==> src/rtl/fft_pkg.sv <==
// ---------------------------------------------------------------------------
// fft_pkg
// Shared definitions for the radix-2 DIT FFT sequencer:
//   fft_seq_state_t : sequencer FSM states
//   calc_sw/calc_jw : stage-index and butterfly-index width derivation
//   bitrev          : low nbits of v in reversed order (load addressing)
//   N, HALF_N, SW   : values for the default FFT length (N_LOG2_DEF)
// ---------------------------------------------------------------------------
package fft_pkg;

   typedef enum logic [2:0] {
      ST_IDLE    = 3'd0,
      ST_LOAD    = 3'd1,
      ST_COMPUTE = 3'd2,
      ST_DRAIN   = 3'd3,
      ST_OUTPUT  = 3'd4,
      ST_DONE    = 3'd5
   } fft_seq_state_t;

   // Stage index width: max(1, clog2(n_log2)).
   function automatic int unsigned calc_sw(input int unsigned n_log2);
      return ($clog2(n_log2) < 1) ? 1 : $clog2(n_log2);
   endfunction

   // Butterfly-index / twiddle-index width: max(1, n_log2-1).
   function automatic int unsigned calc_jw(input int unsigned n_log2);
      return (n_log2 > 1) ? n_log2 - 1 : 1;
   endfunction

   // Reverses the low nbits of v; higher result bits are zero.
   function automatic logic [31:0] bitrev(input logic [31:0] v, input int unsigned nbits);
      logic [31:0] r;
      r = '0;
      for (int unsigned i = 0; i < 32; i++) begin
         if (i < nbits) begin
            r = (r << 1) | ((v >> i) & 32'd1);
         end
      end
      return r;
   endfunction

   localparam int unsigned N_LOG2_DEF = 3;
   localparam int unsigned N          = 2 ** N_LOG2_DEF;
   localparam int unsigned HALF_N     = N / 2;
   localparam int unsigned SW         = calc_sw(N_LOG2_DEF);

endpackage

==> src/rtl/fft_seq_ctrl_if.sv <==
// ---------------------------------------------------------------------------
// fft_seq_ctrl_if
// Bundles the sequencer's control, load, butterfly-issue and read-out
// signals. Modport master is the sequencer, modport slave is its environment.
//   start/busy/fft_done          : frame control
//   in_valid/in_ready/in_wr_*    : input stream and RAM write port
//   bf_valid/bf_addr_*/bf_tw_addr/stage : butterfly issue
//   out_ready/out_rd_*/out_last  : RAM read port and output stream
// Build option FFT_BFP_SCALE_EN adds ovf_in, bf_scale and blk_exp.
// ---------------------------------------------------------------------------
interface fft_seq_ctrl_if import fft_pkg::*; #(
   parameter int unsigned N_LOG2 = N_LOG2_DEF
);
   localparam int unsigned STW = calc_sw(N_LOG2);
   localparam int unsigned JW  = calc_jw(N_LOG2);

   logic              start;
   logic              busy;
   logic              fft_done;

   logic              in_valid;
   logic              in_ready;
   logic              in_wr_en;
   logic [N_LOG2-1:0] in_wr_addr;

   logic              bf_valid;
   logic [N_LOG2-1:0] bf_addr_a;
   logic [N_LOG2-1:0] bf_addr_b;
   logic [JW-1:0]     bf_tw_addr;
   logic [STW-1:0]    stage;

   logic              out_ready;
   logic              out_rd_en;
   logic [N_LOG2-1:0] out_rd_addr;
   logic              out_last;

`ifdef FFT_BFP_SCALE_EN
   logic              ovf_in;
   logic              bf_scale;
   logic [STW:0]      blk_exp;

   modport master (
      input  start, in_valid, out_ready, ovf_in,
      output busy, fft_done, in_ready, in_wr_en, in_wr_addr,
             bf_valid, bf_addr_a, bf_addr_b, bf_tw_addr, stage,
             out_rd_en, out_rd_addr, out_last, bf_scale, blk_exp
   );
   modport slave (
      output start, in_valid, out_ready, ovf_in,
      input  busy, fft_done, in_ready, in_wr_en, in_wr_addr,
             bf_valid, bf_addr_a, bf_addr_b, bf_tw_addr, stage,
             out_rd_en, out_rd_addr, out_last, bf_scale, blk_exp
   );
`else
   modport master (
      input  start, in_valid, out_ready,
      output busy, fft_done, in_ready, in_wr_en, in_wr_addr,
             bf_valid, bf_addr_a, bf_addr_b, bf_tw_addr, stage,
             out_rd_en, out_rd_addr, out_last
   );
   modport slave (
      output start, in_valid, out_ready,
      input  busy, fft_done, in_ready, in_wr_en, in_wr_addr,
             bf_valid, bf_addr_a, bf_addr_b, bf_tw_addr, stage,
             out_rd_en, out_rd_addr, out_last
   );
`endif

endinterface

==> src/rtl/fft_bf_addr_gen.sv <==
// ---------------------------------------------------------------------------
// fft_bf_addr_gen
// Combinational butterfly address generator for an in-place radix-2 DIT FFT.
//   stage : stage index s
//   j     : butterfly index within the stage, 0..N/2-1
//   a     : upper operand address = grp*2*half + pos  (half = 2**s)
//   b     : lower operand address = a + half
//   tw    : twiddle index = pos << (N_LOG2-1-s)
// ---------------------------------------------------------------------------
module fft_bf_addr_gen import fft_pkg::*; #(
   parameter  int unsigned N_LOG2 = N_LOG2_DEF,
   localparam int unsigned STW    = calc_sw(N_LOG2),
   localparam int unsigned JW     = calc_jw(N_LOG2)
) (
   input  logic [STW-1:0]    stage,
   input  logic [JW-1:0]     j,
   output logic [N_LOG2-1:0] a,
   output logic [N_LOG2-1:0] b,
   output logic [JW-1:0]     tw
);

   logic [N_LOG2-1:0] jx;
   logic [N_LOG2-1:0] half;
   logic [N_LOG2-1:0] mask;
   logic [N_LOG2-1:0] pos;
   logic [N_LOG2-1:0] tw_full;
   logic [STW-1:0]    tw_shift;

   // grp*2*half is the group bits of j moved up by one position, so the
   // address is formed by masking and shifting instead of multiplying.
   always_comb begin
      jx       = N_LOG2'(j);
      half     = N_LOG2'(1) << stage;
      mask     = half - N_LOG2'(1);
      pos      = jx & mask;
      a        = ((jx & ~mask) << 1) | pos;
      b        = a | half;
      tw_shift = STW'(N_LOG2 - 1) - stage;
      tw_full  = pos << tw_shift;
      tw       = JW'(tw_full);
   end

endmodule

==> src/rtl/fft_seq_ctrl.sv <==
// ---------------------------------------------------------------------------
// fft_seq_ctrl
// Sequencer for an in-place radix-2 DIT FFT: loads N samples in bit-reversed
// order, issues every butterfly of every stage (with a BF_LAT drain gap
// between stages), then reads results out in natural order.
// Ports:
//   clk   : rising-edge clock
//   reset : asynchronous, active-high
//   bus   : fft_seq_ctrl_if.master (control, load, butterfly and read ports)
// Parameters: N_LOG2 (log2 FFT length), BF_LAT (butterfly latency, >= 1).
// Build option FFT_BFP_SCALE_EN adds block-floating-point scaling
// (ovf_in, bf_scale, blk_exp).
// ---------------------------------------------------------------------------
module fft_seq_ctrl import fft_pkg::*; #(
   parameter int unsigned N_LOG2 = N_LOG2_DEF,
   parameter int unsigned BF_LAT = 2
) (
   input logic           clk,
   input logic           reset,
   fft_seq_ctrl_if.master bus
);

   localparam int unsigned N_PTS  = 2 ** N_LOG2;
   localparam int unsigned N_BFLY = N_PTS / 2;
   localparam int unsigned STW    = calc_sw(N_LOG2);
   localparam int unsigned JW     = calc_jw(N_LOG2);
   localparam int unsigned DW     = (BF_LAT > 1) ? $clog2(BF_LAT) : 1;

   localparam logic [N_LOG2-1:0] CNT_LAST   = N_LOG2'(N_PTS - 1);
   localparam logic [JW-1:0]     J_LAST     = JW'(N_BFLY - 1);
   localparam logic [STW-1:0]    STAGE_LAST = STW'(N_LOG2 - 1);
   localparam logic [DW-1:0]     D_LAST     = DW'(BF_LAT - 1);

   fft_seq_state_t    state, state_n;
   logic [N_LOG2-1:0] cnt, cnt_n;     // load index in LOAD, read index in OUTPUT
   logic [JW-1:0]     j, j_n;         // butterfly index within the stage
   logic [STW-1:0]    stg, stg_n;     // current stage
   logic [DW-1:0]     dcnt, dcnt_n;   // drain cycle counter

   logic [N_LOG2-1:0] ag_a;
   logic [N_LOG2-1:0] ag_b;
   logic [JW-1:0]     ag_tw;

   fft_bf_addr_gen #(.N_LOG2(N_LOG2)) u_addr_gen (
      .stage (stg),
      .j     (j),
      .a     (ag_a),
      .b     (ag_b),
      .tw    (ag_tw)
   );

   always_ff @(posedge clk or posedge reset) begin
      if (reset) begin
         state <= ST_IDLE;
         cnt   <= '0;
         j     <= '0;
         stg   <= '0;
         dcnt  <= '0;
      end else begin
         state <= state_n;
         cnt   <= cnt_n;
         j     <= j_n;
         stg   <= stg_n;
         dcnt  <= dcnt_n;
      end
   end

   always_comb begin
      state_n  = state;
      cnt_n    = cnt;
      j_n      = j;
      stg_n    = stg;
      dcnt_n   = dcnt;

      bus.busy        = (state != ST_IDLE);
      bus.fft_done    = 1'b0;
      bus.in_ready    = 1'b0;
      bus.in_wr_en    = 1'b0;
      bus.in_wr_addr  = '0;
      bus.bf_valid    = 1'b0;
      bus.bf_addr_a   = '0;
      bus.bf_addr_b   = '0;
      bus.bf_tw_addr  = '0;
      bus.stage       = stg;
      bus.out_rd_en   = 1'b0;
      bus.out_rd_addr = '0;
      bus.out_last    = 1'b0;

      case (state)
         ST_IDLE: begin
            if (bus.start) begin
               state_n = ST_LOAD;
               cnt_n   = '0;
               stg_n   = '0;
            end
         end

         ST_LOAD: begin
            bus.in_ready   = 1'b1;
            bus.in_wr_en   = bus.in_valid;
            bus.in_wr_addr = N_LOG2'(bitrev(32'(cnt), N_LOG2));
            if (bus.in_valid) begin
               if (cnt == CNT_LAST) begin
                  state_n = ST_COMPUTE;
                  cnt_n   = '0;
                  j_n     = '0;
                  stg_n   = '0;
               end else begin
                  cnt_n = cnt + N_LOG2'(1);
               end
            end
         end

         ST_COMPUTE: begin
            bus.bf_valid   = 1'b1;
            bus.bf_addr_a  = ag_a;
            bus.bf_addr_b  = ag_b;
            bus.bf_tw_addr = ag_tw;
            if (j == J_LAST) begin
               state_n = ST_DRAIN;
               j_n     = '0;
               dcnt_n  = '0;
            end else begin
               j_n = j + JW'(1);
            end
         end

         // The gap lets the last write-backs of this stage land before the
         // next stage reads them.
         ST_DRAIN: begin
            if (dcnt == D_LAST) begin
               dcnt_n = '0;
               if (stg == STAGE_LAST) begin
                  state_n = ST_OUTPUT;
                  cnt_n   = '0;
               end else begin
                  state_n = ST_COMPUTE;
                  stg_n   = stg + STW'(1);
               end
            end else begin
               dcnt_n = dcnt + DW'(1);
            end
         end

         ST_OUTPUT: begin
            bus.out_rd_addr = cnt;
            bus.out_rd_en   = bus.out_ready;
            bus.out_last    = bus.out_ready && (cnt == CNT_LAST);
            if (bus.out_ready) begin
               if (cnt == CNT_LAST) begin
                  state_n = ST_DONE;
                  cnt_n   = '0;
               end else begin
                  cnt_n = cnt + N_LOG2'(1);
               end
            end
         end

         ST_DONE: begin
            bus.fft_done = 1'b1;
            state_n      = ST_IDLE;
         end

         default: begin
            state_n = ST_IDLE;
         end
      endcase
   end

`ifdef FFT_BFP_SCALE_EN
   logic           ovf_flag, ovf_flag_n;
   logic           scale_r, scale_n;
   logic [STW:0]   exp_r, exp_n;
   logic           ovf_any;

   always_ff @(posedge clk or posedge reset) begin
      if (reset) begin
         ovf_flag <= 1'b0;
         scale_r  <= 1'b0;
         exp_r    <= '0;
      end else begin
         ovf_flag <= ovf_flag_n;
         scale_r  <= scale_n;
         exp_r    <= exp_n;
      end
   end

   // An overflow seen on the final drain cycle still counts for the stage,
   // so the hand-over uses the flag merged with the live ovf_in.
   always_comb begin
      ovf_flag_n = ovf_flag;
      scale_n    = scale_r;
      exp_n      = exp_r;
      ovf_any    = ovf_flag | bus.ovf_in;

      case (state)
         ST_IDLE: begin
            if (bus.start) begin
               ovf_flag_n = 1'b0;
               scale_n    = 1'b0;
               exp_n      = '0;
            end
         end
         ST_COMPUTE: begin
            ovf_flag_n = ovf_any;
         end
         ST_DRAIN: begin
            if (state_n == ST_COMPUTE) begin
               scale_n    = ovf_any;
               ovf_flag_n = 1'b0;
               if (ovf_any) begin
                  exp_n = exp_r + (STW + 1)'(1);
               end
            end else if (state_n == ST_OUTPUT) begin
               // last-stage overflow has no following stage to scale
               scale_n    = 1'b0;
               ovf_flag_n = 1'b0;
            end else begin
               ovf_flag_n = ovf_any;
            end
         end
         default: begin
         end
      endcase
   end

   assign bus.bf_scale = scale_r;
   assign bus.blk_exp  = exp_r;
`endif

endmodule

==> src/flat_wrapper.sv <==
// flat-port wrapper written by rule: the top's interface ports become plain ports
module fft_seq_ctrl_flat import fft_pkg::*;
#(
   parameter int unsigned N_LOG2 = N_LOG2_DEF,
   parameter int unsigned BF_LAT = 2
)
  (clk, reset, bus_start, bus_in_valid, bus_out_ready, bus_busy, bus_fft_done, bus_in_ready, bus_in_wr_en, bus_in_wr_addr, bus_bf_valid, bus_bf_addr_a, bus_bf_addr_b, bus_bf_tw_addr, bus_stage, bus_out_rd_en, bus_out_rd_addr, bus_out_last);
  fft_seq_ctrl_if #(.N_LOG2(N_LOG2)) bus_i ();
  input logic clk;
  input logic reset;
  input wire logic [$bits(bus_i.start)-1:0] bus_start;
  input wire logic [$bits(bus_i.in_valid)-1:0] bus_in_valid;
  input wire logic [$bits(bus_i.out_ready)-1:0] bus_out_ready;
  output wire logic [$bits(bus_i.busy)-1:0] bus_busy;
  output wire logic [$bits(bus_i.fft_done)-1:0] bus_fft_done;
  output wire logic [$bits(bus_i.in_ready)-1:0] bus_in_ready;
  output wire logic [$bits(bus_i.in_wr_en)-1:0] bus_in_wr_en;
  output wire logic [$bits(bus_i.in_wr_addr)-1:0] bus_in_wr_addr;
  output wire logic [$bits(bus_i.bf_valid)-1:0] bus_bf_valid;
  output wire logic [$bits(bus_i.bf_addr_a)-1:0] bus_bf_addr_a;
  output wire logic [$bits(bus_i.bf_addr_b)-1:0] bus_bf_addr_b;
  output wire logic [$bits(bus_i.bf_tw_addr)-1:0] bus_bf_tw_addr;
  output wire logic [$bits(bus_i.stage)-1:0] bus_stage;
  output wire logic [$bits(bus_i.out_rd_en)-1:0] bus_out_rd_en;
  output wire logic [$bits(bus_i.out_rd_addr)-1:0] bus_out_rd_addr;
  output wire logic [$bits(bus_i.out_last)-1:0] bus_out_last;
  assign bus_i.start = bus_start;
  assign bus_i.in_valid = bus_in_valid;
  assign bus_i.out_ready = bus_out_ready;
  assign bus_busy = bus_i.busy;
  assign bus_fft_done = bus_i.fft_done;
  assign bus_in_ready = bus_i.in_ready;
  assign bus_in_wr_en = bus_i.in_wr_en;
  assign bus_in_wr_addr = bus_i.in_wr_addr;
  assign bus_bf_valid = bus_i.bf_valid;
  assign bus_bf_addr_a = bus_i.bf_addr_a;
  assign bus_bf_addr_b = bus_i.bf_addr_b;
  assign bus_bf_tw_addr = bus_i.bf_tw_addr;
  assign bus_stage = bus_i.stage;
  assign bus_out_rd_en = bus_i.out_rd_en;
  assign bus_out_rd_addr = bus_i.out_rd_addr;
  assign bus_out_last = bus_i.out_last;
  fft_seq_ctrl #(.N_LOG2(N_LOG2), .BF_LAT(BF_LAT)) u_core (.clk(clk), .reset(reset), .bus(bus_i));
endmodule
==> config.mk <==
export PLATFORM = ihp-sg13g2
export DESIGN_NAME = fft_seq_ctrl_flat
export DESIGN_NICKNAME = d
export VERILOG_FILES = /design/src/rtl/fft_pkg.sv /design/src/rtl/fft_seq_ctrl_if.sv /design/src/rtl/fft_bf_addr_gen.sv /design/src/rtl/fft_seq_ctrl.sv /design/src/flat_wrapper.sv
export SDC_FILE = /design/constraint.sdc
export NUM_CORES = 1
export LEC_CHECK = 0
export BUFFER_PORTS_ARGS = -buffer_cell sg13g2_buf_1
export CAP_MARGIN = 10
export CORE_AREA = 30 30 93 96
export DETAILED_ROUTE_END_ITERATION = 10
export DIE_AREA = 0 0 123 126
export MAX_ROUTING_LAYER = Metal4
export PLACE_DENSITY = 0.64
export SLEW_MARGIN = 15
export SYNTH_ARGS = -nofsm -noshare
export SYNTH_HDL_FRONTEND = slang
export SYNTH_SLANG_ARGS = --single-unit
==> constraint.sdc <==
create_clock -name clk -period 2.35 [get_ports clk]
set_input_delay 0.235 -clock clk [delete_from_list [all_inputs] [get_ports clk]]
set_output_delay 0.235 -clock clk [all_outputs]
set_load 0.02 [all_outputs]
# Word-level counts from Yosys, hierarchy flattened

Cells that the tools add are included.

Add/subtract/negate cells: 6
Equality and inequality tests: 17
Shift-type cells: 2
Multiplexer cells: 38
Bitwise gates (word level): 7
Reductions and logical operators: 12

Operators by type and width:

| cell                                          | count |
|---|---|
| 2-to-1 mux 3 bit                              | 18 |
| case mux 3 bit (5 select lines)               | 1 |
| 2-to-1 mux 2 bit                              | 7 |
| case mux 3 bit (4 select lines)               | 1 |
| AND reduction 6 bit                           | 2 |
| != test 2 x 1 -> 1 bit, second input constant | 5 |
| == test 3 bit, second input constant          | 3 |
| 2-to-1 mux 1 bit                              | 8 |
| != test 2 bit, second input constant          | 4 |
| AND reduction 7 bit                           | 1 |
| == test 3 x 2 -> 1 bit, second input constant | 2 |
| bitwise OR 3 bit                              | 2 |
| case mux 2 bit (3 select lines)               | 1 |
| nonzero test 3 bit                            | 2 |
| adder 2 x 1 -> 2 bit, second input constant   | 2 |
| == test 2 bit, second input constant          | 2 |
| case mux 2 bit (2 select lines)               | 1 |
| nonzero test 2 bit                            | 2 |
| nonzero test 4 bit                            | 1 |
| adder 3 x 1 -> 3 bit, second input constant   | 1 |
| AND 2 x 3 -> 3 bit                            | 1 |
| == test 3 x 1 -> 1 bit, second input constant | 1 |
| logical NOT 3 bit                             | 1 |
| bitwise OR 3 x 1 -> 3 bit                     | 1 |
| other kinds (12)                              | 12 |

Register bits after elaboration: 11
Output and inout port bits: 23
Word-level logic and storage cells: 87

# Longest topological paths before layout

Depth after elaboration: 7
Gate-level depth with buffers: 6

# Cells and area by module

From an unflattened synthesis, not the netlist that was laid out.

Cell total of the unflattened synthesis: 130
Area, all modules: 1752.7 sq um

Modules (own cells, without submodules):

| module          | times used | cells each | area an instance (sq um) | seq. area each (sq um) |
|---|---|---|---|---|
| fft_seq_ctrl    | 1          | 114        | 1616.6                   | 538.9 |
| fft_bf_addr_gen | 1          | 16         | 136.1                    | 0.0 |

# Worst setup path before layout

OpenSTA, ideal clock, no wires.

Path type: register to output
Start point: register u_core.state[2]
End point: output bus_bf_addr_b[1]
Data arrival time: 948 ps
Required time: 2115 ps
Slack: 1167 ps
Stages on the path, launching flop included: 6
Path buffers: 1
Path through: dfrbpq_1 buf_8 nand2b_1 nor2_2 nor2b_1 a21o_1

Longest elaborated chain between the ends: 2

RTL lines:

| element                | line               | RTL |
|---|---|---|
| start, declared        | fft_seq_ctrl.sv:34 | `fft_seq_state_t state, state_n;` |
| start signal, assigned | fft_seq_ctrl.sv:60 | `state <= state_n;` |
| == test 3 x 2 -> 1 bit | fft_seq_ctrl.sv:89 | `case (state)` |
| 2-to-1 mux 3 bit       | fft_seq_ctrl.sv:89 |  |
| end, declared          | flat_wrapper.sv:21 | `output wire logic [$bits(bus_i.bf_addr_b)-1:0] bus_bf_addr_b;` |

No other way between the ends.

# Worst setup path in the final report

Same ends and word-level chain as after synthesis.

==> metrics.txt <==
# TYPE chip_impl_metric gauge
chip_impl_metric{name="floorplan.die.width",unit="um"} 123
chip_impl_metric{name="violation_count_after_the_first_detailed_routing_iteration",unit=""} 62
chip_impl_info{name="root_buffer",value="buf_2"} 1
chip_impl_metric{name="die-area",unit="um2"} 15500
chip_impl_metric{name="antenna_cells",unit=""} 0
chip_impl_info{name="mostFrequentLayoutCell",value="buf_1"} 1
chip_impl_metric{name="finalNetCount",unit=""} 160
chip_impl_metric{name="grt_first_pass_wirelength",unit="mm"} 6.09
chip_impl_metric{name="detail_route.drc_violations",unit=""} 0
chip_impl_metric{name="max_freq",unit="MHz"} 684
chip_impl_metric{name="register_area_share_after_synthesis",unit=""} 0.331
chip_impl_metric{name="pre_cts_slack",unit="ps"} 1090
chip_impl_metric{name="nets_in_the_synthesized_netlist",unit=""} 127
chip_impl_metric{name="finalCritPeriodShare",unit=""} 0.623
chip_impl_info{name="globalRoute.busiestLayer",value="Metal2"} 1
chip_impl_metric{name="detail-route-antenna-nets",unit=""} 0
chip_impl_info{name="clock_tree_from_tritoncts",value="done"} 1
chip_impl_metric{name="synth.cell_area",unit="um2"} 1630
chip_impl_metric{name="cts_inserted_buffers",unit=""} 3
chip_impl_metric{name="routed-via-count",unit=""} 957
chip_impl_metric{name="post-cts-setup-buffers",unit=""} 0
chip_impl_metric{name="rows",unit=""} 17
chip_impl_info{name="rsz0062_at_grt",value="no"} 1
chip_impl_info{name="holdCritPathClass",value="flop to flop"} 1
chip_impl_metric{name="fin_worst_skew",unit="ps"} 6.10
chip_impl_metric{name="route.detailed.wl_per_inst",unit="um"} 25.5
chip_impl_metric{name="worstMarginPinSlew",unit="ps"} 230
chip_impl_metric{name="drv_fanout",unit=""} 0
chip_impl_metric{name="gr-usage-metal3",unit=""} 0.0520
chip_impl_metric{name="internal-power",unit="uW"} 559
chip_impl_metric{name="gp_routability_congestion",unit=""} 0.601
chip_impl_metric{name="grt_start_max_net_pins",unit=""} 9
chip_impl_metric{name="flop_pwr_share",unit=""} 0.442
chip_impl_metric{name="total_switching_power",unit="uW"} 402
chip_impl_metric{name="drive_gt1_frac",unit=""} 0.0455
chip_impl_metric{name="post-route-min-period",unit="ps"} 1460
chip_impl_info{name="critical_path_class",value="flop to output port"} 1
chip_impl_metric{name="power.ir.vdd_worst",unit="mV"} 4.17
chip_impl_metric{name="timing_max_transition_violations_final",unit=""} 0
chip_impl_metric{name="fin_total_pwr",unit="uW"} 961
chip_impl_metric{name="timing.hold.worst_path_depth",unit=""} 1
chip_impl_info{name="worst_setup_path_start_kind",value="flop"} 1
chip_impl_metric{name="clk_pin_slew_worst_paths",unit="ps"} 70
chip_impl_metric{name="cap_violations",unit=""} 0
chip_impl_metric{name="finalSetupViolations",unit=""} 0
chip_impl_metric{name="dr.pass1.iters",unit=""} 4
chip_impl_metric{name="number_of_global_route_vias_before_repair",unit=""} 964
chip_impl_metric{name="layout-area-overhead-vs-synth",unit="%"} 12.3
chip_impl_metric{name="number_of_cells_in_the_design_after_placement",unit=""} 150
chip_impl_info{name="cp-end-kind",value="output port"} 1
chip_impl_metric{name="postSynthRegisterBits",unit=""} 11
chip_impl_info{name="outcome",value="complete, no violations"} 1
chip_impl_metric{name="clk_pwr_share",unit=""} 0.068
chip_impl_metric{name="groute.layer.metal4.usage",unit=""} 0
chip_impl_metric{name="grt_use_total",unit=""} 0.0479
chip_impl_metric{name="port_buffer_count",unit=""} 27
chip_impl_metric{name="cts.htree.levels",unit=""} 1
chip_impl_info{name="commonest_cells_after_routing_fill_and_taps_aside",value="buf_1 (36), o21ai_1 (15), inv_1 (12), dfrbpq_1 (11), and2_1 (10)"} 1
chip_impl_metric{name="core_region_area",unit="um2"} 4010
chip_impl_metric{name="switching_share",unit=""} 0.418
chip_impl_metric{name="via_density_per_instance",unit=""} 6.21
chip_impl_metric{name="worstPathMaxFanout",unit=""} 8
chip_impl_metric{name="cts_buffer_depth",unit=""} 2
chip_impl_info{name="post-synth-top-area-cell",value="dfrbpq_1"} 1
chip_impl_metric{name="clock_sink_count",unit=""} 11
chip_impl_metric{name="r2r_cells",unit=""} 6
chip_impl_metric{name="synth.top_cell.area_share",unit=""} 0.331
chip_impl_metric{name="p_comb_frac",unit=""} 0.490
chip_impl_metric{name="finalHoldViolCount",unit=""} 0
chip_impl_metric{name="metal2_usage",unit=""} 0.0902
chip_impl_metric{name="layout.core_utilization",unit=""} 0.456
chip_impl_metric{name="detail_route.wirelength",unit="mm"} 3.93
chip_impl_metric{name="total_negative_setup_slacks",unit="ps"} 0
chip_impl_metric{name="ioPinCount",unit=""} 28
chip_impl_metric{name="synthDistinctLibCells",unit=""} 28
chip_impl_metric{name="setup_ws",unit="ps"} 887
chip_impl_metric{name="grt_overflow",unit=""} 0
chip_impl_metric{name="max_slew_margin",unit=""} 0.908
chip_impl_info{name="leading_post_synthesis_cells_by_cell_area",value="dfrbpq_1 (33%), o21ai_1 (8.4%), and2_1 (5.6%)"} 1
chip_impl_metric{name="worst-endpoint-arrival",unit="ps"} 1230
chip_impl_metric{name="p_leak",unit="nW"} 140
chip_impl_metric{name="crit_required",unit="ps"} 2120
chip_impl_metric{name="instances_no_fill",unit=""} 154
chip_impl_metric{name="yosys_warnings",unit=""} 1
chip_impl_metric{name="floorplan.tapcells",unit=""} 0
chip_impl_metric{name="gate_count_post_synth",unit=""} 122
chip_impl_metric{name="clk_latency",unit="ps"} 160
chip_impl_metric{name="syn_area_per_cell",unit="um2"} 13.3
chip_impl_metric{name="postCtsResizedCells",unit=""} 0
chip_impl_metric{name="hpwl",unit="mm"} 3.31
chip_impl_metric{name="die-height",unit="um"} 126
chip_impl_metric{name="start_util",unit=""} 0.406
chip_impl_metric{name="grt_antenna_before_repair",unit=""} 0
chip_impl_metric{name="power.density",unit="nW/um2"} 526
chip_impl_metric{name="cts_hold_buffers",unit=""} 0
[power groups by stage]
stage          Combinational (mW)  Sequential, mW  Clock, mW
5_1_grt                     0.518           0.435     0.0775
6_report                    0.471           0.425     0.0649
4_1_cts                     0.472           0.425     0.0692
3_3_place_gp                0.458           0.428          0
2_1_floorplan               0.372           0.405          0
3_5_place_dp                0.471           0.431          0
[synthesized netlist by cell type (all sizes together)]
library cell / n
nand2: 5
nand3b: 3
and2: 10
xor2: 1
or4: 1
a21o: 3
a22oi: 6
a21oi: 5
nor4: 1
and3: 2
buf: 8
and4: 1
nor3: 5
a221oi: 2
nand2b: 6
nand4: 2
dfrbpq: 11
nor2b: 5
nand3: 6
o21ai: 15
inv: 11
mux2: 4
nor2: 9
[cells by family (layout without fill, tap and decap cells)]
| logic type | Yosys count | in the layout | synth area share |
|---|---|---|---|
| buf+inv | 19 | 51 | 0.0948 |
| flops | 11 | 11 | 0.331 |
| compound gates | 31 | 31 | 0.193 |
| xor+xnor | 1 | 1 | 0.00892 |
| mux | 4 | 4 | 0.0446 |
| simple gates | 56 | 56 | 0.328 |
[layout make-up]
| class | count | area (um2) |
|---|---|---|
| timing repair buffer | 36 | 261 |
| inverter | 11 | 59.9 |
| sequential | 11 | 539 |
| fill | 261 | 2180 |
| clock buffer | 3 | 27.2 |
| clock inverter | 1 | 5.44 |
| multi-input combinational | 92 | 934 |
[metal layers]
metal | wire [um] | part of all wire
Metal3 | 1720 | 0.44
Metal4 | 107 | 0.027
Metal2 | 2110 | 0.54
Metal5 | 0 | 0
[registers in the layout (all words and copies together) (netlist names)]
signal and flops:
u_core.cnt 3, u_core.bus.stage 2, u_core.dcnt 1, u_core.state 3, u_core.j 2
[worst paths after layout]
path / startpoint / end / slack [ps]
worst max-delay path: u_core.state[2] / bus_bf_addr_b[1] / 890
worst min-delay path: u_core.dcnt / u_core.dcnt / 320
worst max register to register: u_core.state[1] / u_core.state[0] / 1090
worst min register to register: u_core.dcnt / u_core.dcnt / 320
max in group asynchronous: reset / u_core.state[1] / 1710
min in group asynchronous: reset / u_core.j[1] / 340
[stage by stage]
step                cell area, um2  hold slack (ps)
floorplan                     1630              282
global placement              1790              305
detailed placement            1790              302
CTS                           1830              324
global route                  1830              328
finish                        1830              319
[critical path, stage by stage (launching register included)]
cell      delay, ps
dfrbpq_1        230
buf_1           160
nand2b_1        180
nor2_2          130
nor2b_1         150
a21o_1           90
buf_1           130
(Power assumes the default switching activity.)
